## config.mk

```make
export PLATFORM = ihp-sg13g2
export DESIGN_NAME = spi_mem_arbiter
export DESIGN_NICKNAME = d
export VERILOG_FILES = /design/src/rtl/spi_mem_arbiter.sv
export SDC_FILE = /design/constraint.sdc
export NUM_CORES = 1
export LEC_CHECK = 0
export ABC_AREA = 1
export CAP_MARGIN = 20
export CORE_ASPECT_RATIO = 0.7
export CORE_MARGIN = 25
export CORE_UTILIZATION = 25
export DETAILED_ROUTE_END_ITERATION = 8
export DONT_BUFFER_PORTS = 1
export GPL_TIMING_DRIVEN = 1
export PLACE_DENSITY = 0.38
export SYNTH_ARGS = -nofsm -noshare
export SYNTH_HDL_FRONTEND = slang
export SYNTH_SLANG_ARGS = --single-unit
export TNS_END_PERCENT = 10
```

## constraint.sdc

```tcl
create_clock -name clk -period 1.9 [get_ports clk]
set_clock_uncertainty 0.15 [all_clocks]
set_input_delay 0.38 -clock clk [delete_from_list [all_inputs] [get_ports clk]]
set_output_delay 0.38 -clock clk [all_outputs]
set_load 0.01 [all_outputs]
```

## src/rtl/spi_mem_arbiter.sv

```systemverilog
// spi_mem_arbiter
// ---------------
// Round-robin arbiter and sequencer that shares one memory port, driven with
// a four-phase en/valid handshake, between NUM_REQ requesters.
//
// Ports
//   clk          clock, all logic on the rising edge
//   rst          synchronous active-high reset
//   req          per-requester request level
//   req_wr_en    per-requester write(1)/read(0)
//   req_addr     packed addresses, requester i at [i*AW +: AW]
//   req_wr_data  packed write data, requester i at [i*DW +: DW]
//   done         one-hot, one-cycle completion pulse
//   rsp_rd_data  read data, valid in the done cycle, held until next completion
//   rsp_err      timeout flag, qualified by done
//   busy         high whenever the sequencer is not idle
//   mem_en, mem_wr_en, mem_addr, mem_wr_data   memory command / handshake
//   mem_valid, mem_rd_data                     memory acknowledge / read data
//
// Build option
//   SPI_ARB_TIMEOUT_EN  when defined, an access that sees no mem_valid for
//                       TIMEOUT_CYCLES cycles completes with rsp_err=1.
//                       When undefined, rsp_err is tied low and an access
//                       waits indefinitely.

module spi_mem_arbiter #(
    parameter int NUM_REQ        = 4,
    parameter int AW             = 6,
    parameter int DW             = 8,
    parameter int TIMEOUT_CYCLES = 32
) (
    input  logic                  clk,
    input  logic                  rst,
    input  logic [NUM_REQ-1:0]    req,
    input  logic [NUM_REQ-1:0]    req_wr_en,
    input  logic [NUM_REQ*AW-1:0] req_addr,
    input  logic [NUM_REQ*DW-1:0] req_wr_data,
    output logic [NUM_REQ-1:0]    done,
    output logic [DW-1:0]         rsp_rd_data,
    output logic                  rsp_err,
    output logic                  busy,
    output logic                  mem_en,
    output logic                  mem_wr_en,
    output logic [AW-1:0]         mem_addr,
    output logic [DW-1:0]         mem_wr_data,
    input  logic                  mem_valid,
    input  logic [DW-1:0]         mem_rd_data
);

    localparam int            IW       = (NUM_REQ > 1) ? $clog2(NUM_REQ) : 1;
    localparam logic [IW-1:0] LAST_IDX = IW'(NUM_REQ - 1);

    if (NUM_REQ < 2 || NUM_REQ > 8 || TIMEOUT_CYCLES < 1) begin : g_param_check
        $error("spi_mem_arbiter: illegal parameter value");
    end

    typedef enum logic [1:0] {
        ST_DRAIN   = 2'd0,
        ST_IDLE    = 2'd1,
        ST_ACCESS  = 2'd2,
        ST_RELEASE = 2'd3
    } state_t;

    state_t             state_r, state_s;
    logic [IW-1:0]      rr_r, rr_s, grant_r, grant_s, rr_after_s, pick_idx_s;
    logic [IW:0]        pick_s;
    logic [NUM_REQ-1:0] done_r, done_s, grant_onehot_s;
    logic [DW-1:0]      rd_data_r, rd_data_s;
    logic               mem_en_r, mem_en_s, mem_wr_en_r, mem_wr_en_s, busy_r;
    logic [AW-1:0]      mem_addr_r, mem_addr_s;
    logic [DW-1:0]      mem_wr_data_r, mem_wr_data_s;

`ifdef SPI_ARB_TIMEOUT_EN
    localparam int CW = $clog2(TIMEOUT_CYCLES + 1);
    logic [CW-1:0] to_cnt_r, to_cnt_s;
    logic          rsp_err_r, rsp_err_s;
`endif

    // First set request bit at or above start, wrapping modulo NUM_REQ.
    // Returns {found, index}; scanning offsets downward lets the smallest
    // offset overwrite the result last.
    function automatic logic [IW:0] rr_pick(input logic [NUM_REQ-1:0] r,
                                            input logic [IW-1:0]      start);
        logic [IW:0]   res;
        logic [IW-1:0] idx;
        res = '0;
        for (int k = NUM_REQ - 1; k >= 0; k--) begin
            idx = IW'((32'(start) + 32'(k)) % 32'(NUM_REQ));
            if (r[idx]) begin
                res = {1'b1, idx};
            end else begin
                res = res;
            end
        end
        return res;
    endfunction

    assign pick_s         = rr_pick(req, rr_r);
    assign pick_idx_s     = pick_s[IW-1:0];
    assign rr_after_s     = (grant_r == LAST_IDX) ? '0 : grant_r + IW'(1);
    assign grant_onehot_s = NUM_REQ'(1) << grant_r;

    // Next-state, command capture and completion decode
    always_comb begin
        state_s       = state_r;
        rr_s          = rr_r;
        grant_s       = grant_r;
        done_s        = '0;
        rd_data_s     = rd_data_r;
        mem_en_s      = mem_en_r;
        mem_wr_en_s   = mem_wr_en_r;
        mem_addr_s    = mem_addr_r;
        mem_wr_data_s = mem_wr_data_r;
`ifdef SPI_ARB_TIMEOUT_EN
        to_cnt_s      = to_cnt_r;
        rsp_err_s     = rsp_err_r;
`endif
        case (state_r)
            ST_DRAIN: begin
                // memory may still be finishing a transaction cut by reset
                mem_en_s = 1'b0;
                if (!mem_valid) begin
                    state_s = ST_IDLE;
                end else begin
                    state_s = ST_DRAIN;
                end
            end
            ST_IDLE: begin
                // a stray valid blocks arbitration until it clears
                if (!mem_valid && pick_s[IW]) begin
                    grant_s       = pick_idx_s;
                    mem_en_s      = 1'b1;
                    mem_wr_en_s   = req_wr_en[pick_idx_s];
                    mem_addr_s    = req_addr[32'(pick_idx_s) * AW +: AW];
                    mem_wr_data_s = req_wr_data[32'(pick_idx_s) * DW +: DW];
                    state_s       = ST_ACCESS;
`ifdef SPI_ARB_TIMEOUT_EN
                    to_cnt_s      = '0;
`endif
                end else begin
                    state_s = ST_IDLE;
                end
            end
            ST_ACCESS: begin
                if (mem_valid) begin
                    if (!mem_wr_en_r) begin
                        rd_data_s = mem_rd_data;
                    end else begin
                        rd_data_s = rd_data_r;
                    end
                    done_s   = grant_onehot_s;
                    mem_en_s = 1'b0;
                    rr_s     = rr_after_s;
                    state_s  = ST_RELEASE;
`ifdef SPI_ARB_TIMEOUT_EN
                    rsp_err_s = 1'b0;
`endif
                end else begin
`ifdef SPI_ARB_TIMEOUT_EN
                    // counter holds the number of ACCESS cycles already spent
                    if (to_cnt_r == CW'(TIMEOUT_CYCLES - 1)) begin
                        done_s    = grant_onehot_s;
                        rsp_err_s = 1'b1;
                        mem_en_s  = 1'b0;
                        rr_s      = rr_after_s;
                        state_s   = ST_RELEASE;
                    end else begin
                        to_cnt_s  = to_cnt_r + CW'(1);
                    end
`else
                    state_s = ST_ACCESS;
`endif
                end
            end
            ST_RELEASE: begin
                mem_en_s = 1'b0;
                if (!mem_valid) begin
                    state_s = ST_IDLE;
                end else begin
                    state_s = ST_RELEASE;
                end
            end
            default: begin
                mem_en_s = 1'b0;
                state_s  = ST_DRAIN;
            end
        endcase
    end

    // State, pointer and registered outputs
    always_ff @(posedge clk) begin
        if (rst) begin
            state_r       <= ST_DRAIN;
            rr_r          <= '0;
            grant_r       <= '0;
            done_r        <= '0;
            rd_data_r     <= '0;
            mem_en_r      <= 1'b0;
            mem_wr_en_r   <= 1'b0;
            mem_addr_r    <= '0;
            mem_wr_data_r <= '0;
            busy_r        <= 1'b0;
`ifdef SPI_ARB_TIMEOUT_EN
            to_cnt_r      <= '0;
            rsp_err_r     <= 1'b0;
`endif
        end else begin
            state_r       <= state_s;
            rr_r          <= rr_s;
            grant_r       <= grant_s;
            done_r        <= done_s;
            rd_data_r     <= rd_data_s;
            mem_en_r      <= mem_en_s;
            mem_wr_en_r   <= mem_wr_en_s;
            mem_addr_r    <= mem_addr_s;
            mem_wr_data_r <= mem_wr_data_s;
            busy_r        <= (state_s != ST_IDLE);
`ifdef SPI_ARB_TIMEOUT_EN
            to_cnt_r      <= to_cnt_s;
            rsp_err_r     <= rsp_err_s;
`endif
        end
    end

    assign done        = done_r;
    assign rsp_rd_data = rd_data_r;
    assign busy        = busy_r;
    assign mem_en      = mem_en_r;
    assign mem_wr_en   = mem_wr_en_r;
    assign mem_addr    = mem_addr_r;
    assign mem_wr_data = mem_wr_data_r;
`ifdef SPI_ARB_TIMEOUT_EN
    assign rsp_err     = rsp_err_r;
`else
    assign rsp_err     = 1'b0;
`endif

endmodule

```

==> flow_metrics.env, run 1 <==
export IMPL_yosys_cell_types_count=28
export IMPL_antenna_found_initial=0
export IMPL_slew_limit_headroom=0.917
export IMPL_grt_util_metal3=0.0856
export IMPL_netlist_instances=318
export IMPL_layout_min_cycle_time_ns=1.69
export IMPL_first_iter_violations=52
export IMPL_min_path_type="input port to register"
export IMPL_cts_num_sinks=35
export IMPL_seq_area_frac_synth=0.400
export IMPL_fp_dieW_um=207
export IMPL_wl_metal3_mm=5.62
export IMPL_cts_buffers=9
export IMPL_first_global_vias=2288
export IMPL_core_area_mm2=0.0165
export IMPL_final_common_cell="nand2_1"
export IMPL_nFillCells=1169
export IMPL_start_util=0.260
export IMPL_post_route_period_util=0.891
export IMPL_die_h_um=160
export IMPL_nNetsFinal=452
export IMPL_busiest_layer="Metal2"
export IMPL_design_area_mm2=0.00480
export IMPL_vias_per_cell=5.31
export IMPL_crit_path_start="rr_r[0]"
export IMPL_grt_start_max_net_pins=9
export IMPL_p_leak_nw=741
export IMPL_setup_violations=0
export IMPL_worstReg2RegEnd="mem_addr[5]"
export IMPL_gr_total_overflow=0
export IMPL_worstSetupEndpoint="mem_addr[5]"
export IMPL_drt_pass1_iterations=4
export IMPL_maxCapViolCount=0
export IMPL_synth_warnings=1
export IMPL_fanout_violations=0
export IMPL_power_density_mw_per_mm2=400
export IMPL_ant_nets=0
export IMPL_metal4WireLength_um=19
export IMPL_cts_tree="built"
export IMPL_end_kind="register"
export IMPL_path_class="register to register"
export IMPL_io_pins=105
export IMPL_r2r_slack_ns=0.21
export IMPL_grt_usage=0.0480
export IMPL_ys_seq_elements=35
export IMPL_drc=0
export IMPL_metal2_usage=0.108
export IMPL_max_freq_mhz=591
export IMPL_gp_congestion=0.563
export IMPL_area_delta_synth_final_pct=11.8
export IMPL_die_area_mm2=0.0330
export IMPL_hold_viol=0
export IMPL_via_count=2019
export IMPL_fin_setup_tns_ns=0
export IMPL_clk_path_buf_depth=2
export IMPL_portBuffers=0
export IMPL_wl_metal2_mm=5.76
export IMPL_diodes=0
export IMPL_post_drt_wl_per_cell_um=30.0
export IMPL_final_cell_mix="nand2_1 (64), nand3_1 (49), inv_1 (38), dfrbpq_1 (35), tiehi (35)"
export IMPL_critPathRequiredTime_ns=1.81
export IMPL_rr_startpoint="rr_r[0]"
export IMPL_tightest_slew_ns=0.208
export IMPL_slew_viol_final=0
export IMPL_clk_latency_ns=0.17
export IMPL_nWellTaps=0
export IMPL_root_buffer="buf_8"
export IMPL_grt_setup_unrepaired="no"
export IMPL_use_metal4=0
export IMPL_reg2reg_depth=16
export IMPL_worstPathArrival_ns=1.60
export IMPL_dpl_hpwl_mm=9.60
export IMPL_status="finished, final reports clean"
export IMPL_wirelength_mm=11.4
export IMPL_drive_above_1_share=0.147
export IMPL_avgSynthCellArea_um2=13.5
export IMPL_clkTransAtPathRegs_ns=0.03
export IMPL_htreeDepth=3
export IMPL_syn_area_mm2=0.00429
export IMPL_rows=28
export IMPL_holdPathStages=1
export IMPL_ir_drop_uv=4590
export IMPL_grt_pass1_wl_mm=16.8
export IMPL_place_area_mm2=0.00453
export IMPL_crit_path_start_kind="register"
export IMPL_critPathMaxFanout=8
## cells in the mapped netlist (all sizes together)
master	n	area (µm²)
buf	15	240
o21ai	15	136
xor2	2	29.0
and2	1	9.07
a21oi	19	178
nand3b	7	88.9
inv	35	205
nand2	80	639
tielo	1	7.26
nand3	49	445
xnor2	1	14.5
nor3	4	36.3
nand2b	18	201
nor2	13	109
dfrbpq	35	1710
tiehi	1	7.26
nor2b	22	229
## kinds of logic after synthesis
family / share of synthesized area
other: 0.00339
buffers and inverters: 0.104
AOI/OAI and AO/OA: 0.0732
xor gates and xnor gates: 0.0102
DFF: 0.400
and+or+nand+nor: 0.410
## how the worst min path moves through the flow
stage               slack [ns]  startpoint    endpoint
finish                    0.11         rst  state_r[1]
global route               0.1         rst  state_r[1]
CTS                       0.10         rst  state_r[1]
detailed placement        0.16  grant_r[0]     done[0]
global placement          0.16  grant_r[0]     done[0]
floorplan                 0.13  grant_r[0]     done[0]
## report_power, final
group	switching, W	internal [W]
Clock	0.000227	0.000355
Combinational	0.000149	0.000104
Sequential	0.0000280	0.00105
Total	0.000403	0.00151
## layer usage
metal,share of wire,vias to the layer above
Metal5,0,-
Metal4,0.0017,0
Metal3,0.49,8
Metal2,0.51,889
Metal1,-,1122
## layout make-up
type                            count  area [µm²]  share of cell area
Clock buffer                        9         212              0.0443
Sequential cell                    35        1710               0.358
Inverter                           35         205              0.0428
Timing Repair Buffer               29         261              0.0545
Tie cell                           36         261              0.0545
Clock inverter                      5        27.2             0.00568
Multi-Input combinational cell    231        2110               0.441
## worst max-delay path: stages (launching register included)
cell	delay (ns)
dfrbpq_1	0.18
buf_2	0.16
inv_8	0.05
nand2_2	0.03
nand2_2	0.07
nand2_2	0.07
nand2_2	0.06
inv_1	0.05
nand3_1	0.11
nand2_2	0.06
buf_1	0.14
buf_2	0.17
nand2b_2	0.06
nand3_1	0.04
nand2_1	0.07
nor2b_2	0.06
nor2b_2	0.03
## registers in the layout (all words and copies together), names as in the netlist
| register | flops |
|---|---|
| busy | 1 |
| done | 4 |
| grant_r | 2 |
| mem_addr | 6 |
| mem_en | 1 |
| mem_wr_data | 8 |
| mem_wr_en | 1 |
| rr_r | 2 |
| rsp_rd_data | 8 |
| state_r | 2 |
## timing repair
item,CTS,global route
setup buffers,0,2
resized for setup,0,3
endpoints found under the setup margin,0,9
hold endpoints to repair,0,0
hold buffers,0,0
## through the flow
stage / total power [W] / utilization / hold slack [ns] / std cells / setup slack [ns]
2_1_floorplan: 0.00129 / - / 0.134 / 352 / 0.430
3_3_place_gp: 0.00134 / 0.274 / 0.157 / 364 / 0.152
3_5_place_dp: 0.00134 / 0.274 / 0.157 / 364 / 0.136
4_1_cts: 0.00194 / 0.289 / 0.104 / 378 / 0.135
5_1_grt: 0.00203 / 0.290 / 0.0987 / 380 / 0.00263
6_report: 0.00192 / 0.290 / 0.111 / 380 / 0.208
Power figures use the tool's default switching activity.
==> run 2, diff against run 1 <==
Clock period 1.9 ns to 1.7 ns, I/O delays scaled along.
==> flow_metrics.env, run 2 (same netlist as run 1, synthesis figures left out) <==
export IMPL_final_common_cell="nand2_1"
export IMPL_start_util=0.260
export IMPL_wirelength_mm=11.2
export IMPL_cts_num_sinks=35
export IMPL_path_cells="buf_8 > inv_8 > nand2_2 > nand2_2 > nand2_2 > nand2_2 > inv_1 > nand2_1 > nand2_2 > nand2_2 > buf_1 > inv_2 > buf_2 > nand2_1 > nand3_1 > nand2b_1 > nor2b_2"
export IMPL_first_global_vias=2185
export IMPL_nNetsFinal=459
export IMPL_clk_latency_ns=0.17
export IMPL_layout_min_cycle_time_ns=1.55
export IMPL_rows=28
export IMPL_setup_violations=0
export IMPL_cts_buffers=9
export IMPL_critPathMaxFanout=8
export IMPL_wl_metal3_mm=5.54
export IMPL_clk_path_buf_depth=2
export IMPL_final_cell_mix="nand2_1 (64), nand3_1 (49), inv_1 (38), tiehi (35), dfrbpq_1 (34)"
export IMPL_max_stage_delay_ns=0.19
export IMPL_pwr_share_seq=0.562
export IMPL_crit_path_start_kind="register"
export IMPL_ant_nets=0
export IMPL_area_delta_synth_final_pct=13.0
export IMPL_gp_congestion=0.563
export IMPL_reg2reg_depth=17
export IMPL_slew_viol_final=0
export IMPL_comb_power_share=0.135
export IMPL_grt_pass1_wl_mm=16.4
export IMPL_path_common_cell="nand2_2"
export IMPL_holdPathStages=1
export IMPL_htreeDepth=3
export IMPL_postCtsHoldBufs=0
export IMPL_ir_drop_uv=12700
export IMPL_power_switching_w=0.000454
export IMPL_via_count=2033
export IMPL_slew_limit_headroom=0.921
export IMPL_antenna_found_initial=0
export IMPL_metal4WireLength_um=64
export IMPL_nWellTaps=0
export IMPL_p_leak_nw=739
export IMPL_r2r_slack_ns=0.15
export IMPL_maxCapViolCount=0
export IMPL_place_area_mm2=0.00455
export IMPL_post_place_cells=369
export IMPL_min_path_type="input port to register"
export IMPL_design_area_mm2=0.00485
export IMPL_first_iter_violations=76
export IMPL_post_route_period_util=0.912
export IMPL_core_area_mm2=0.0165
export IMPL_grt_usage=0.0469
export IMPL_hold_viol=0
export IMPL_drive_above_1_share=0.163
export IMPL_worstPathArrival_ns=1.45
export IMPL_post_drt_wl_per_cell_um=28.9
export IMPL_multi_input_area_mm2=0.00212
export IMPL_clkTransAtPathRegs_ns=0.03
export IMPL_end_kind="register"
export IMPL_fp_dieW_um=207
export IMPL_io_pins=105
export IMPL_nFillCells=1163
export IMPL_grt_start_max_net_pins=9
export IMPL_path_class="register to register"
export IMPL_wl_metal2_mm=5.57
export IMPL_fanout_violations=0
export IMPL_seq_area_mm2=0.00172
export IMPL_drc=0
export IMPL_critPathRequiredTime_ns=1.60
export IMPL_gr_total_overflow=0
export IMPL_tightest_slew_ns=0.199
export IMPL_diodes=0
export IMPL_cts_tree="built"
export IMPL_status="finished, final reports clean"
export IMPL_drt_pass1_iterations=4
export IMPL_portBuffers=0
export IMPL_max_freq_mhz=645
export IMPL_root_buffer="buf_8"
export IMPL_power_density_mw_per_mm2=443
export IMPL_pwr_share_clk=0.304
export IMPL_die_area_mm2=0.0330
export IMPL_vias_per_cell=5.25
export IMPL_swShare=0.211
export IMPL_fin_cells=387
export IMPL_slowest_stage="dfrbpq_2"
export IMPL_die_h_um=160
export IMPL_p_int_w=0.00169
export IMPL_dpl_hpwl_mm=9.49
run 2: changes by cell type in the layout (fill, tap and decap cells not counted):
cell / before / now
dfrbpq_2: 0 / 1
dfrbpq_1: 35 / 34
buf_2: 6 / 12
buf_8: 11 / 10
nor2_1: 9 / 8
buf_1: 20 / 22
nor2_2: 4 / 5
run 2: worst max-delay path: cells and delay by family, from the launching register on:
kind	cells	cell delay, ns
buf+inv	6	0.42
flops	1	0.19
simple gates	11	0.68
run 2: stage by stage:
stage | hold slack (ns) | setup slack (ns) | TNS, ns | util | power [W]
6_report | 0.0733 | 0.150 | 0 | 0.294 | 0.00215
2_1_floorplan | 0.134 | 0.270 | 0 | - | 0.00144
4_1_cts | 0.0643 | 0.0476 | 0 | 0.290 | 0.00217
3_3_place_gp | 0.160 | 0.0355 | 0 | 0.276 | 0.00150
5_1_grt | 0.0557 | -0.00452 | -0.00452 | 0.294 | 0.00227
3_5_place_dp | 0.159 | 0.0187 | 0 | 0.276 | 0.00150
run 2: final cells by class:
cell class / count / area share
sequential: 35 / 0.354
timing repair buffer: 36 / 0.0633
multi-input combinational: 231 / 0.437
clock buffer: 9 / 0.0438
inverter: 35 / 0.0423
tie: 36 / 0.0539
clock inverter: 5 / 0.00562
run 2: repair_timing:
action                     CTS  global route
setup endpoints to repair    0            14
gates resized for setup      0             9
setup buffers                0             4
run 2: metal layers:
layer   share of wire  GRT usage  vias up
Metal4         0.0057          0        0
Metal2           0.50      0.104      887
Metal5              0          0        -
Metal1              -          -     1136
Metal3           0.50     0.0851       10
run 2: power groups by stage:
stage	Sequential [W]	Clock (W)	Combinational (W)
2_1_floorplan	0.00121	0	0.000238
3_3_place_gp	0.00122	0	0.000280
3_5_place_dp	0.00122	0	0.000281
5_1_grt	0.00121	0.000722	0.000331
6_report	0.00121	0.000653	0.000289
4_1_cts	0.00121	0.000680	0.000282
run 2: final timing paths:
check / start / end
setup / recovery: rr_r[0] / mem_wr_data[5]
hold / removal: rst / state_r[1]
hold reg to reg: grant_r[0] / done[2]
setup reg to reg: rr_r[0] / mem_wr_data[5]
==> run 3, diff against run 2 <==
Settings changed: CORE_UTILIZATION 25 to 50, PLACE_DENSITY 0.38 to 0.67.
==> flow_metrics.env, run 3 (same netlist as run 1, synthesis figures left out) <==
export IMPL_gp_congestion=0.574
export IMPL_antenna_found_initial=0
export IMPL_holdPathStages=1
export IMPL_nWellTaps=0
export IMPL_crit_path_start_kind="register"
export IMPL_vias_per_cell=5.25
export IMPL_die_h_um=127
export IMPL_grt_usage=0.0651
export IMPL_grt_start_max_net_pins=9
export IMPL_layout_min_cycle_time_ns=1.57
export IMPL_drt_pass1_iterations=4
export IMPL_maxCapViolCount=0
export IMPL_power_switching_w=0.000397
export IMPL_path_class="register to register"
export IMPL_wl_metal3_mm=4.49
export IMPL_critPathRequiredTime_ns=1.66
export IMPL_diodes=0
export IMPL_grt_setup_unrepaired="yes"
export IMPL_end_kind="register"
export IMPL_clkTransAtPathRegs_ns=0.04
export IMPL_fp_dieW_um=161
export IMPL_critPathMaxFanout=8
export IMPL_place_area_mm2=0.00455
export IMPL_tightest_slew_ns=0.191
export IMPL_final_common_cell="nand2_1"
export IMPL_die_area_mm2=0.0205
export IMPL_hold_viol=0
export IMPL_nFillCells=482
export IMPL_wirelength_mm=9.96
export IMPL_cts_tree="built"
export IMPL_busiest_layer="Metal2"
export IMPL_pwr_share_seq=0.632
export IMPL_power_density_mw_per_mm2=393
export IMPL_slew_limit_headroom=0.924
export IMPL_wl_metal2_mm=5.43
export IMPL_dpl_hpwl_mm=8.43
export IMPL_portBuffers=0
export IMPL_metal4WireLength_um=42
export IMPL_cts_num_sinks=35
export IMPL_grt_util_metal3=0.105
export IMPL_rows=20
export IMPL_clk_path_buf_depth=2
export IMPL_p_int_w=0.00151
export IMPL_metal2_usage=0.162
export IMPL_htreeDepth=3
export IMPL_grt_pass1_wl_mm=14.3
export IMPL_ant_nets=0
export IMPL_comb_power_share=0.158
export IMPL_root_buffer="buf_4"
export IMPL_io_pins=105
export IMPL_utilization=0.583
export IMPL_area_delta_synth_final_pct=12.9
export IMPL_first_global_vias=2068
export IMPL_max_freq_mhz=635
export IMPL_setup_violations=0
export IMPL_post_drt_wl_per_cell_um=25.6
export IMPL_swShare=0.209
export IMPL_reg2reg_depth=14
export IMPL_design_area_mm2=0.00484
export IMPL_start_util=0.516
export IMPL_p_leak_nw=233
export IMPL_drive_above_1_share=0.152
export IMPL_pwr_share_clk=0.210
export IMPL_slew_viol_final=0
export IMPL_via_count=2042
export IMPL_core_area_mm2=0.00831
export IMPL_min_path_type="input port to register"
export IMPL_clk_latency_ns=0.23
export IMPL_cts_buffers=9
export IMPL_gr_total_overflow=0
export IMPL_first_iter_violations=89
export IMPL_status="finished, final reports clean"
export IMPL_nNetsFinal=461
export IMPL_fanout_violations=0
export IMPL_post_route_period_util=0.926
export IMPL_ir_drop_uv=5200
export IMPL_final_cell_mix="nand2_1 (64), nand3_1 (49), inv_1 (38), dfrbpq_1 (35), tiehi (35)"
export IMPL_drc=0
export IMPL_worstPathArrival_ns=1.54
export IMPL_use_metal4=0
-- run 3: stage by stage --
stage	power (W)	worst slack [ns]	hold WS (ns)	cells	setup TNS [ns]
2_1_floorplan	0.00144	0.270	0.134	352	0
3_3_place_gp	0.00149	0.0583	0.155	363	0
3_5_place_dp	0.00150	0.000747	0.158	363	0
4_1_cts	0.00190	0.0237	0.0114	377	0
5_1_grt	0.00199	-0.0275	0.00142	389	-0.0518
6_report	0.00190	0.125	0.0199	389	0
-- run 3: critical path, cell delays in order, from the launching register on --
cell	delay, ns
dfrbpq_1	0.20
buf_8	0.10
xor2_1	0.13
nor2_2	0.07
nor2_2	0.06
nand2_2	0.05
nand2_1	0.05
nand2_2	0.09
nand2_2	0.11
buf_8	0.10
buf_4	0.10
nand2_1	0.05
nand3_1	0.06
nand2b_1	0.08
nor2b_2	0.05
-- run 3: area by class of cell --
type / instances / area (µm²) / share of cell area
Multi-Input combinational cell: 231 / 2120 / 0.437
Sequential cell: 35 / 1710 / 0.354
Timing Repair Buffer: 38 / 385 / 0.0795
Tie cell: 36 / 261 / 0.0540
Inverter: 35 / 205 / 0.0424
Clock buffer: 9 / 131 / 0.0270
Clock inverter: 5 / 27.2 / 0.00562
-- run 3: final timing paths --
check	from	endpoint	slack (ns)
setup / recovery	rr_r[0]	mem_addr[3]	0.13
hold / removal	rst	busy	0.02
setup reg to reg	rr_r[0]	mem_addr[3]	0.13
hold reg to reg	grant_r[0]	done[0]	0.17
-- run 3: per-layer routing --
metal	vias up	share of wire
Metal1	1140	-
Metal2	894	0.55
Metal3	8	0.45
Metal4	0	0.0042
Metal5	-	0
-- run 3: power groups by stage --
| stage | Combinational, W | Clock [W] | Sequential, W |
|---|---|---|---|
| floorplan | 0.000238 | 0 | 0.00121 |
| global placement | 0.000270 | 0 | 0.00122 |
| detailed placement | 0.000278 | 0 | 0.00122 |
| CTS | 0.000279 | 0.000410 | 0.00121 |
| global route | 0.000337 | 0.000445 | 0.00121 |
| finish | 0.000300 | 0.000400 | 0.00120 |
-- run 3: timing repair --
| item | 4_1_cts | 5_1_grt |
|---|---|---|
| resized for setup | 0 | 5 |
| hold buffers | 0 | 1 |
| endpoints found under the setup margin | 0 | 15 |
| setup buffers | 0 | 11 |
| hold endpoints to repair | 0 | 2 |
